### config.mk
export PLATFORM = ihp-sg13g2
export DESIGN_NAME = muldiv_unit_flat
export DESIGN_NICKNAME = d
export VERILOG_FILES = /design/src/rtl/muldiv_if.sv /design/src/rtl/muldiv_unit.sv /design/src/flat_wrapper.sv
export SDC_FILE = /design/constraint.sdc
export NUM_CORES = 2
export LEC_CHECK = 0
export BUFFER_PORTS_ARGS = -buffer_cell sg13g2_buf_2
export CORE_MARGIN = 20
export CORE_UTILIZATION = 40
export CTS_CLUSTER_DIAMETER = 150
export DETAILED_ROUTE_END_ITERATION = 10
export SETUP_SLACK_MARGIN = 0.1
export SLEW_MARGIN = 15
export SYNTH_ARGS = -nofsm -noshare
export SYNTH_HDL_FRONTEND = slang
export SYNTH_SLANG_ARGS = --single-unit
### constraint.sdc
create_clock -name clk -period 16.95 [get_ports clk]
set_input_delay 3.39 -clock clk [delete_from_list [all_inputs] [get_ports clk]]
set_output_delay 3.39 -clock clk [all_outputs]
set_load 0.01 [all_outputs]
### src/rtl/muldiv_if.sv
// Handshake and data bundle between the EX stage and the multi-cycle M-extension unit.
`timescale 1ns/1ps
interface muldiv_if #(
  parameter int XLEN = 32
);
  logic            start;
  logic            abort;
  logic [4:0]      select;
  logic [XLEN-1:0] data1;
  logic [XLEN-1:0] data2;
  logic [XLEN-1:0] result;
  logic            busy;
  logic            valid;

  // Pipeline side issues operations and consumes results.
  modport master (
    output start, abort, select, data1, data2,
    input  result, busy, valid
  );

  // Execute unit side.
  modport slave (
    input  start, abort, select, data1, data2,
    output result, busy, valid
  );
endinterface

### src/rtl/muldiv_unit.sv
// Multi-cycle RV32M execute unit: registered multiply, iterative radix-2
// restoring divide, start/busy/valid handshake with abort.
`timescale 1ns/1ps
module muldiv_unit #(
  parameter int XLEN       = 32,
  parameter int MUL_CYCLES = 2
) (
  input  logic     clk,
  input  logic     reset,   // synchronous, active-low
  muldiv_if.slave  bus
);

  localparam int CW = $clog2(XLEN);
  localparam logic [CW-1:0]   MUL_CNT_INIT = CW'(MUL_CYCLES - 1);
  localparam logic [CW-1:0]   DIV_CNT_INIT = CW'(XLEN - 1);
  localparam logic [XLEN-1:0] MOST_NEG     = {1'b1, {(XLEN-1){1'b0}}};

  localparam logic [4:0] OP_MUL    = 5'b01011;
  localparam logic [4:0] OP_MULH   = 5'b01100;
  localparam logic [4:0] OP_MULHSU = 5'b01101;
  localparam logic [4:0] OP_MULHU  = 5'b01110;
  localparam logic [4:0] OP_DIV    = 5'b01111;
  localparam logic [4:0] OP_DIVU   = 5'b10000;
  localparam logic [4:0] OP_REM    = 5'b10001;
  localparam logic [4:0] OP_REMU   = 5'b10010;

  typedef enum logic [2:0] {S_IDLE, S_MUL, S_DIV, S_FIX, S_DONE} state_t;

  state_t          state_q, state_d;
  logic [4:0]      op_q, op_d;
  logic [XLEN-1:0] a_q, a_d, b_q, b_d;
  logic [XLEN-1:0] quo_q, quo_d, rem_q, rem_d, dvs_q, dvs_d;
  logic [XLEN-1:0] result_q, result_d;
  logic            q_neg_q, q_neg_d, r_neg_q, r_neg_d;
  logic [CW-1:0]   cnt_q, cnt_d;

  // Decode of the incoming request (only meaningful while idle/done).
  logic in_mul, in_div, in_signed, in_quo, in_zero, in_ovf, in_idle;
  assign in_mul    = (bus.select >= OP_MUL) && (bus.select <= OP_MULHU);
  assign in_div    = (bus.select >= OP_DIV) && (bus.select <= OP_REMU);
  assign in_signed = (bus.select == OP_DIV) || (bus.select == OP_REM);
  assign in_quo    = (bus.select == OP_DIV) || (bus.select == OP_DIVU);
  assign in_zero   = (bus.data2 == '0);
  assign in_ovf    = in_signed && (bus.data1 == MOST_NEG) && (bus.data2 == '1);
  assign in_idle   = (state_q == S_IDLE) || (state_q == S_DONE);

  // Multiplier operands: sign-extend only the operands the op treats as signed.
  logic [2*XLEN-1:0] mul_a_ext, mul_b_ext, prod;
  assign mul_a_ext = ((op_q == OP_MULH) || (op_q == OP_MULHSU)) ?
                     {{XLEN{a_q[XLEN-1]}}, a_q} : {{XLEN{1'b0}}, a_q};
  assign mul_b_ext = (op_q == OP_MULH) ?
                     {{XLEN{b_q[XLEN-1]}}, b_q} : {{XLEN{1'b0}}, b_q};
  assign prod      = mul_a_ext * mul_b_ext;

  // One restoring-divide step: bring in the next dividend bit, try to subtract.
  logic [XLEN:0] shifted, trial;
  assign shifted = {rem_q, quo_q[XLEN-1]};
  assign trial   = shifted - {1'b0, dvs_q};

  // State and datapath registers; reset clears everything including RESULT.
  always_ff @(posedge clk) begin
    if (!reset) begin
      state_q  <= S_IDLE;
      op_q     <= '0;
      a_q      <= '0;
      b_q      <= '0;
      quo_q    <= '0;
      rem_q    <= '0;
      dvs_q    <= '0;
      result_q <= '0;
      q_neg_q  <= 1'b0;
      r_neg_q  <= 1'b0;
      cnt_q    <= '0;
    end else begin
      state_q  <= state_d;
      op_q     <= op_d;
      a_q      <= a_d;
      b_q      <= b_d;
      quo_q    <= quo_d;
      rem_q    <= rem_d;
      dvs_q    <= dvs_d;
      result_q <= result_d;
      q_neg_q  <= q_neg_d;
      r_neg_q  <= r_neg_d;
      cnt_q    <= cnt_d;
    end
  end

  // Next-state logic; abort overrides everything and returns to idle.
  always_comb begin
    state_d = state_q;
    case (state_q)
      S_IDLE, S_DONE: begin
        if (!bus.start)                       state_d = S_IDLE;
        else if (in_mul)                      state_d = S_MUL;
        else if (in_div && !in_zero && !in_ovf) state_d = S_DIV;
        else                                  state_d = S_DONE;
      end
      S_MUL:   state_d = (cnt_q == '0) ? S_DONE : S_MUL;
      S_DIV:   state_d = (cnt_q == '0) ? S_FIX : S_DIV;
      S_FIX:   state_d = S_DONE;
      default: state_d = S_IDLE;
    endcase
    if (bus.abort) state_d = S_IDLE;
  end

  // Datapath updates: operand latch, multiply/divide progress, result write.
  always_comb begin
    op_d     = op_q;
    a_d      = a_q;
    b_d      = b_q;
    quo_d    = quo_q;
    rem_d    = rem_q;
    dvs_d    = dvs_q;
    result_d = result_q;
    q_neg_d  = q_neg_q;
    r_neg_d  = r_neg_q;
    cnt_d    = cnt_q;
    if (!bus.abort) begin
      case (state_q)
        S_IDLE, S_DONE: begin
          if (bus.start && in_idle) begin
            op_d    = bus.select;
            a_d     = bus.data1;
            b_d     = bus.data2;
            cnt_d   = in_mul ? MUL_CNT_INIT : DIV_CNT_INIT;
            quo_d   = (in_signed && bus.data1[XLEN-1]) ? -bus.data1 : bus.data1;
            dvs_d   = (in_signed && bus.data2[XLEN-1]) ? -bus.data2 : bus.data2;
            rem_d   = '0;
            q_neg_d = in_signed && (bus.data1[XLEN-1] ^ bus.data2[XLEN-1]);
            r_neg_d = in_signed && bus.data1[XLEN-1];
            // Short-circuit cases complete on the accepting edge.
            if (!in_mul) begin
              if (!in_div)      result_d = '0;
              else if (in_zero) result_d = in_quo ? '1 : bus.data1;
              else if (in_ovf)  result_d = in_quo ? bus.data1 : '0;
            end
          end
        end
        S_MUL: begin
          if (cnt_q == '0)
            result_d = (op_q == OP_MUL) ? prod[XLEN-1:0] : prod[2*XLEN-1:XLEN];
          else
            cnt_d = cnt_q - CW'(1);
        end
        S_DIV: begin
          if (!trial[XLEN]) begin
            rem_d = trial[XLEN-1:0];
            quo_d = {quo_q[XLEN-2:0], 1'b1};
          end else begin
            rem_d = shifted[XLEN-1:0];
            quo_d = {quo_q[XLEN-2:0], 1'b0};
          end
          if (cnt_q != '0) cnt_d = cnt_q - CW'(1);
        end
        S_FIX: begin
          if ((op_q == OP_DIV) || (op_q == OP_DIVU))
            result_d = q_neg_q ? -quo_q : quo_q;
          else
            result_d = r_neg_q ? -rem_q : rem_q;
        end
        default: ;
      endcase
    end
  end

  // Output decode from state.
  always_comb begin
    bus.busy   = (state_q == S_MUL) || (state_q == S_DIV) || (state_q == S_FIX);
    bus.valid  = (state_q == S_DONE);
    bus.result = result_q;
  end

endmodule

### src/flat_wrapper.sv
// flat-port wrapper written by rule: the top's interface ports become plain ports
module muldiv_unit_flat 
#(
  parameter int XLEN       = 32,
  parameter int MUL_CYCLES = 2
)
  (clk, reset, bus_start, bus_abort, bus_select, bus_data1, bus_data2, bus_result, bus_busy, bus_valid);
  muldiv_if #(.XLEN(XLEN)) bus_i ();
  input  logic clk;
  input  logic reset;
  input wire logic [$bits(bus_i.start)-1:0] bus_start;
  input wire logic [$bits(bus_i.abort)-1:0] bus_abort;
  input wire logic [$bits(bus_i.select)-1:0] bus_select;
  input wire logic [$bits(bus_i.data1)-1:0] bus_data1;
  input wire logic [$bits(bus_i.data2)-1:0] bus_data2;
  output wire logic [$bits(bus_i.result)-1:0] bus_result;
  output wire logic [$bits(bus_i.busy)-1:0] bus_busy;
  output wire logic [$bits(bus_i.valid)-1:0] bus_valid;
  assign bus_i.start = bus_start;
  assign bus_i.abort = bus_abort;
  assign bus_i.select = bus_select;
  assign bus_i.data1 = bus_data1;
  assign bus_i.data2 = bus_data2;
  assign bus_result = bus_i.result;
  assign bus_busy = bus_i.busy;
  assign bus_valid = bus_i.valid;
  muldiv_unit #(.XLEN(XLEN), .MUL_CYCLES(MUL_CYCLES)) u_core (.clk(clk), .reset(reset), .bus(bus_i));
endmodule
# Word level (Yosys, flattened, before mapping)
# Index checks and enable logic that the tools add are counted.
[totals] ff_bits=207 inputBits=73
[op_classes] n_addsub=6 n_mul=1 n_lt_le_gt_ge=4 n_eq_ne=20 n_mux=34 bitwise_logic=3 reduce_logical=32
[ops] op="$mux 32" count=17
[ops] op="$mux 64" count=2
[ops] op="$neg 32->32" count=4
[ops] op="$pmux 32 s2" count=2
[ops] op="$pmux 32 s3" count=1
[ops] op="$eq 32x32->1 const B" count=2
[ops] op="$mul 64x64->64" count=1
[ops] op="$sub 33x32->33" count=1
[ops] op="$logic_not 32->1" count=1
[ops] op="$eq 5x4->1 const B" count=5
[ops] op="$mux 5" count=4
[ops] op="$eq 5x5->1 const B" count=3
[ops] op="$pmux 5 s3" count=1
[ops] op="$mux 3" count=4
[ops] op="$pmux 3 s4" count=1
[ops] op="$ge 5x4->1 const B" count=2
[ops] op="$logic_and 1x1->1" count=10
[ops] op="$logic_or 1x1->1" count=7
[ops] op="$eq 3x2->1 const B" count=2
[ops] op="$ne 2x1->1 const B" count=3
[ops] op="$reduce_and 3->1" count=2
[ops] op="$reduce_and 6->1" count=1
[ops] op="$reduce_bool 3->1" count=2
[ops] op="$le 5x4->1 const B" count=1
[ops] op="other kinds (16)" count=21

# Depth between registers and ports, before layout
[depth] word_depth=10 mapped_depth=56

# Worst setup path after synthesis
# OpenSTA, ideal clock, no wires.
[synth_timing] path_kind="input-to-reg" start="input port bus_data1[0]" end="register u_core.result_q[10], in the netlist u_core.bus.result[10]" setup_ns=0.124 t_arrival_ns=6.932 required_ns=16.826 slack_ns=9.894 stages=35 n_path_buf=6 cell_sequence="buf_1 -> or2_1 -> buf_1 -> nor3_1 -> nor2b_1 -> nand2b_1 -> nor3_1 -> nand2b_1 -> or3_1 -> buf_1 -> nor3_1 -> nor2b_1 -> nand2b_1 -> nor3_1 -> nand2b_1 -> nor3_1 -> nand2b_1 -> nor3_1 -> nand2b_1 -> nor3_1 -> nand2b_1 -> nor3_1 -> inv_1 -> nor3_1 -> nand4_1 -> nand2_1 -> nor2_1 -> nor2_1 -> a21oi_1 -> or3_1 -> buf_1 -> buf_1 -> buf_1 -> a21oi_1 -> nor2_1"
[synth_lines] element="start: declaration" line_no="flat_wrapper.sv:14" source="input wire logic [$bits(bus_i.data1)-1:0] bus_data1;"
[synth_lines] element="end signal: assignment" line_no="muldiv_unit.sv:82" source="result_q <= result_d;"
[synth_lines] element="end: declaration" line_no="muldiv_unit.sv:33" source="logic [XLEN-1:0] result_q, result_d;"

# Worst setup path in the final report
[layout_timing] start="register u_core.a_q[1]" end="register u_core.result_q[31], in the netlist u_core.bus.result[31]"
[layout_via] elab_chain_len=5
[layout_rtl] element="start: declaration" line_no="muldiv_unit.sv:31" source="logic [XLEN-1:0] a_q, a_d, b_q, b_d;"
[layout_rtl] element="start signal: assignment" line_no="muldiv_unit.sv:65" source="a_q <= '0;"
[layout_rtl] element="start signal: assignment" line_no="muldiv_unit.sv:77" source="a_q <= a_d;"
[layout_rtl] element="$mux 64" line_no="muldiv_unit.sv:49" source="assign mul_a_ext = ((op_q == OP_MULH) || (op_q == OP_MULHSU)) ?"
[layout_rtl] element="$mul 64x64->64" line_no="muldiv_unit.sv:53" source="assign prod = mul_a_ext * mul_b_ext;"
[layout_rtl] element="$mux 32" line_no="muldiv_unit.sv:142" source="result_d = (op_q == OP_MUL) ? prod[XLEN-1:0] : prod[2*XLEN-1:XLEN];"
[layout_rtl] element="$mux 32" line_no="muldiv_unit.sv:141" source="if (cnt_q == '0)"
[layout_rtl] element="$pmux 32 s3" line_no="muldiv_unit.sv:120" source="case (state_q)"
# Every way passes these cells. The select of a mux whose other input is x is not followed.
# A chain may end at the register's enable or synchronous reset.

==> impl_metrics.tcl <==
set metrics [dict create \
    drt_iter0_drc 7062 \
    p_sw_share_pct 36.8 \
    slowest_stage "o21ai_1" \
    grt_pass1_vias 84300 \
    via_count 93400 \
    hp-class "register to register" \
    fillers 26800 \
    place_hpwl_um 374000 \
    p_per_area_mw_per_mm2 13.4 \
    fin_area_mm2 0.148 \
    critPathMaxFanout 8 \
    drv_fanout 0 \
    place_area_mm2 0.147 \
    synth-compound-area-share_pct 20.9 \
    synth_comb_area_leader "simple AND/OR/NAND/NOR gates" \
    synth_warnings 1 \
    ys_ff_latch 206 \
    max_stage_delay_ps 520 \
    crit_type "register to register" \
    worstSetupEndpointType "register" \
    netlist_instances 14500 \
    portBuffers 106 \
    final_common_cell "xnor2_1" \
    min_period_ps 8570 \
    cts_buffers 31 \
    grt_usage_pct 11.7 \
    ir_worst_vdd_mv 1.25 \
    grt_max_degree 9 \
    clk_latency_ps 260 \
    rows 166 \
    crit_path_start_kind "register" \
    fin_setup_tns_ps 0 \
    syn_area_per_cell_um2 11.0 \
    synthSimpleGateAreaFrac_pct 29.4 \
    multiInputGateArea_mm2 0.125 \
    final_max_slew_viol_count 0 \
    cts-root-buf "buf_16" \
    setup_viol 0 \
    nWellTaps 0 \
    cts.path.max_buffers 3 \
    maxCapViolCount 0 \
    io_pins 107 \
    mostFrequentLayoutCells "xnor2_1 (2207), nand2_1 (2127), o21ai_1 (1448)" \
    highest_layer "Metal5" \
    synth_cell_types 41 \
    synth.area.mux_share_pct 1.52 \
    worst_pin_slew_ps 1050 \
    seq_power_share_pct 35.2 \
    core_region_area_mm2 0.396 \
    place.gp.congestion 0.574 \
    drc 0 \
    path_clk_slew_ps 30 \
    cts_tree "done" \
    worstPathArrival_ps 8720 \
    syn_area_mm2 0.160 \
    route.metal4.wl_um 46600 \
    slew_headroom_pct 58.3 \
    die_width_um 672 \
    ff_latch_area_mm2 0.0101 \
    area_growth_pct -7.32 \
    critPathRequiredTime_ps 17090 \
    fmax_mhz 117 \
    post-route-util_pct 37.4 \
    drt_pre_antenna_iters 7 \
    fp.dieH_um 672 \
    post_cts_resized 0 \
    wl_metal2_um 189000 \
    vias_per_cell 6.75 \
    rsz0062_at_grt "no" \
    ys_seq_area_share_pct 6.32 \
    p_sw_w 0.000732 \
    finClkSkew_ps 10.5 \
    p_int_w 0.00124 \
    hold_viol_final 0 \
    synthFlopType "dfrbpq_1" \
    grt_first_pass_wirelength_um 618000 \
    drt_wl_total_um 432000 \
    hold_buffers 0 \
    antenna_found_initial 9 \
    wl_per_cell_um 31.2 \
    power_leakage_nw 15900 \
    post-cts-setup-buffers 0 \
    wl_metal3_um 195000 \
    die_area_mm2 0.452 \
    grt-ovfl-total 0 \
    fin_crit_sh_pct 50.6 \
    run_status "completed" \
    nets 13900 \
    cts.sinks 206 \
    synthXorXnorAreaFrac_pct 26.7 \
    cpMostUsedCell "o21ai_1" \
    htreeDepth 2 \
    pwr-share-comb_pct 41.6 \
    detail-route-antenna-nets 0 \
    diodes 0 \
    drive_gt1_share_pct 1.66 \
    start_util_pct 40.3 \
    pwr-share-clk_pct 23.3 \
    totalPowerFinal_w 0.00199 \
]
-- registers in the layout, indices dropped and copies added, names as in the netlist --
name,flops
u_core.op_q,5
u_core.state_q,3
u_core.cnt_q,5
u_core.rem_q,32
u_core.bus.result,32
u_core.dvs_q,32
u_core.a_q,32
u_core.b_q,31
u_core.r_neg_q,1
u_core.quo_q,32
u_core.q_neg_q,1
-- cells in the mapped netlist, types with 206 or more instances --
cell type     n  area share [%]
a21o_1      362             2.9
a21oi_1    1006             5.7
a22oi_1     341             2.3
and2_1      394             2.2
buf_1      1123             5.1
buf_2       316             1.8
buf_8       281             4.1
dfrbpq_1    206             6.3
inv_1       320             1.1
nand2_1    2127             9.7
nand2b_1    280             1.6
nand3_1     281             1.6
nand4_1     287             2.0
nor2_1     1115             5.1
nor3_1      225             1.3
o21ai_1    1448             8.2
or2_1       269             1.5
xnor2_1    2207              20
xor2_1      729             6.6
-- final timing paths --
kind | from | to | slack [ps] | depth (start not counted)
setup reg to reg | u_core.a_q[1]$_SDFFE_PN0P_ | u_core.bus.result[31]$_SDFFE_PN0P_ | 8380 | 43
hold / removal | u_core.bus.result[29]$_SDFFE_PN0P_ | u_core.bus.result[29]$_SDFFE_PN0P_ | 300 | 2
setup / recovery | u_core.a_q[1]$_SDFFE_PN0P_ | u_core.bus.result[31]$_SDFFE_PN0P_ | 8380 | 43
hold reg to reg | u_core.bus.result[29]$_SDFFE_PN0P_ | u_core.bus.result[29]$_SDFFE_PN0P_ | 300 | 2
-- final cells by class --
cell class                      count  share of cell area [%]
Multi-Input combinational cell  12000                    84.7
Sequential cell                   206                    6.82
Timing Repair Buffer             1045                    5.25
Inverter                          325                    1.20
Clock buffer                       33                    1.01
Tie cell                          206                    1.01
Clock inverter                      1                 0.00490
-- per-stage QoR --
step / instances / hold WS (ps) / setup WS [ps]
after detailed placement: 13800 / 296 / 8490
after floorplan: 14700 / 283 / 9890
after CTS: 13800 / 304 / 8490
after global placement: 13800 / 298 / 8580
after global routing: 13800 / 315 / 7640
final: 13800 / 304 / 8380
-- power groups by stage --
stage	Sequential, W	Clock, W	Combinational [W]
2_1_floorplan	0.000688	0	0.000709
3_3_place_gp	0.000704	0	0.000803
3_5_place_dp	0.000704	0	0.000808
4_1_cts	0.000699	0.000447	0.000812
5_1_grt	0.000701	0.000465	0.000897
6_report	0.000699	0.000463	0.000827
-- kinds of logic (layout without fill, tap and decap cells) --
group,Yosys count,in the layout
AO/OA/AOI/OAI,3348,3348
XOR/XNOR,2936,2936
buffers and inverters,2269,1404
flip-flops,206,206
multiplexers,134,134
other,1,206
AND/OR/NAND/NOR,5596,5596
-- layer usage --
metal | global-route usage (%) | vias up
Metal3 | 19.4 | 4253
Metal2 | 26.6 | 43200
Metal4 | 1.51 | 113
Metal5 | 0.00888 | -
Metal1 | - | 45800
-- critical path: cells and delay by family, from the launching register on --
kind | cells | cell delay (ps)
compound gates | 24 | 4620
simple gates | 13 | 2350
buf+inv | 4 | 990
flops | 1 | 220
xor+xnor | 1 | 140
mux | 1 | 120
Power figures use the tool's default switching activity.
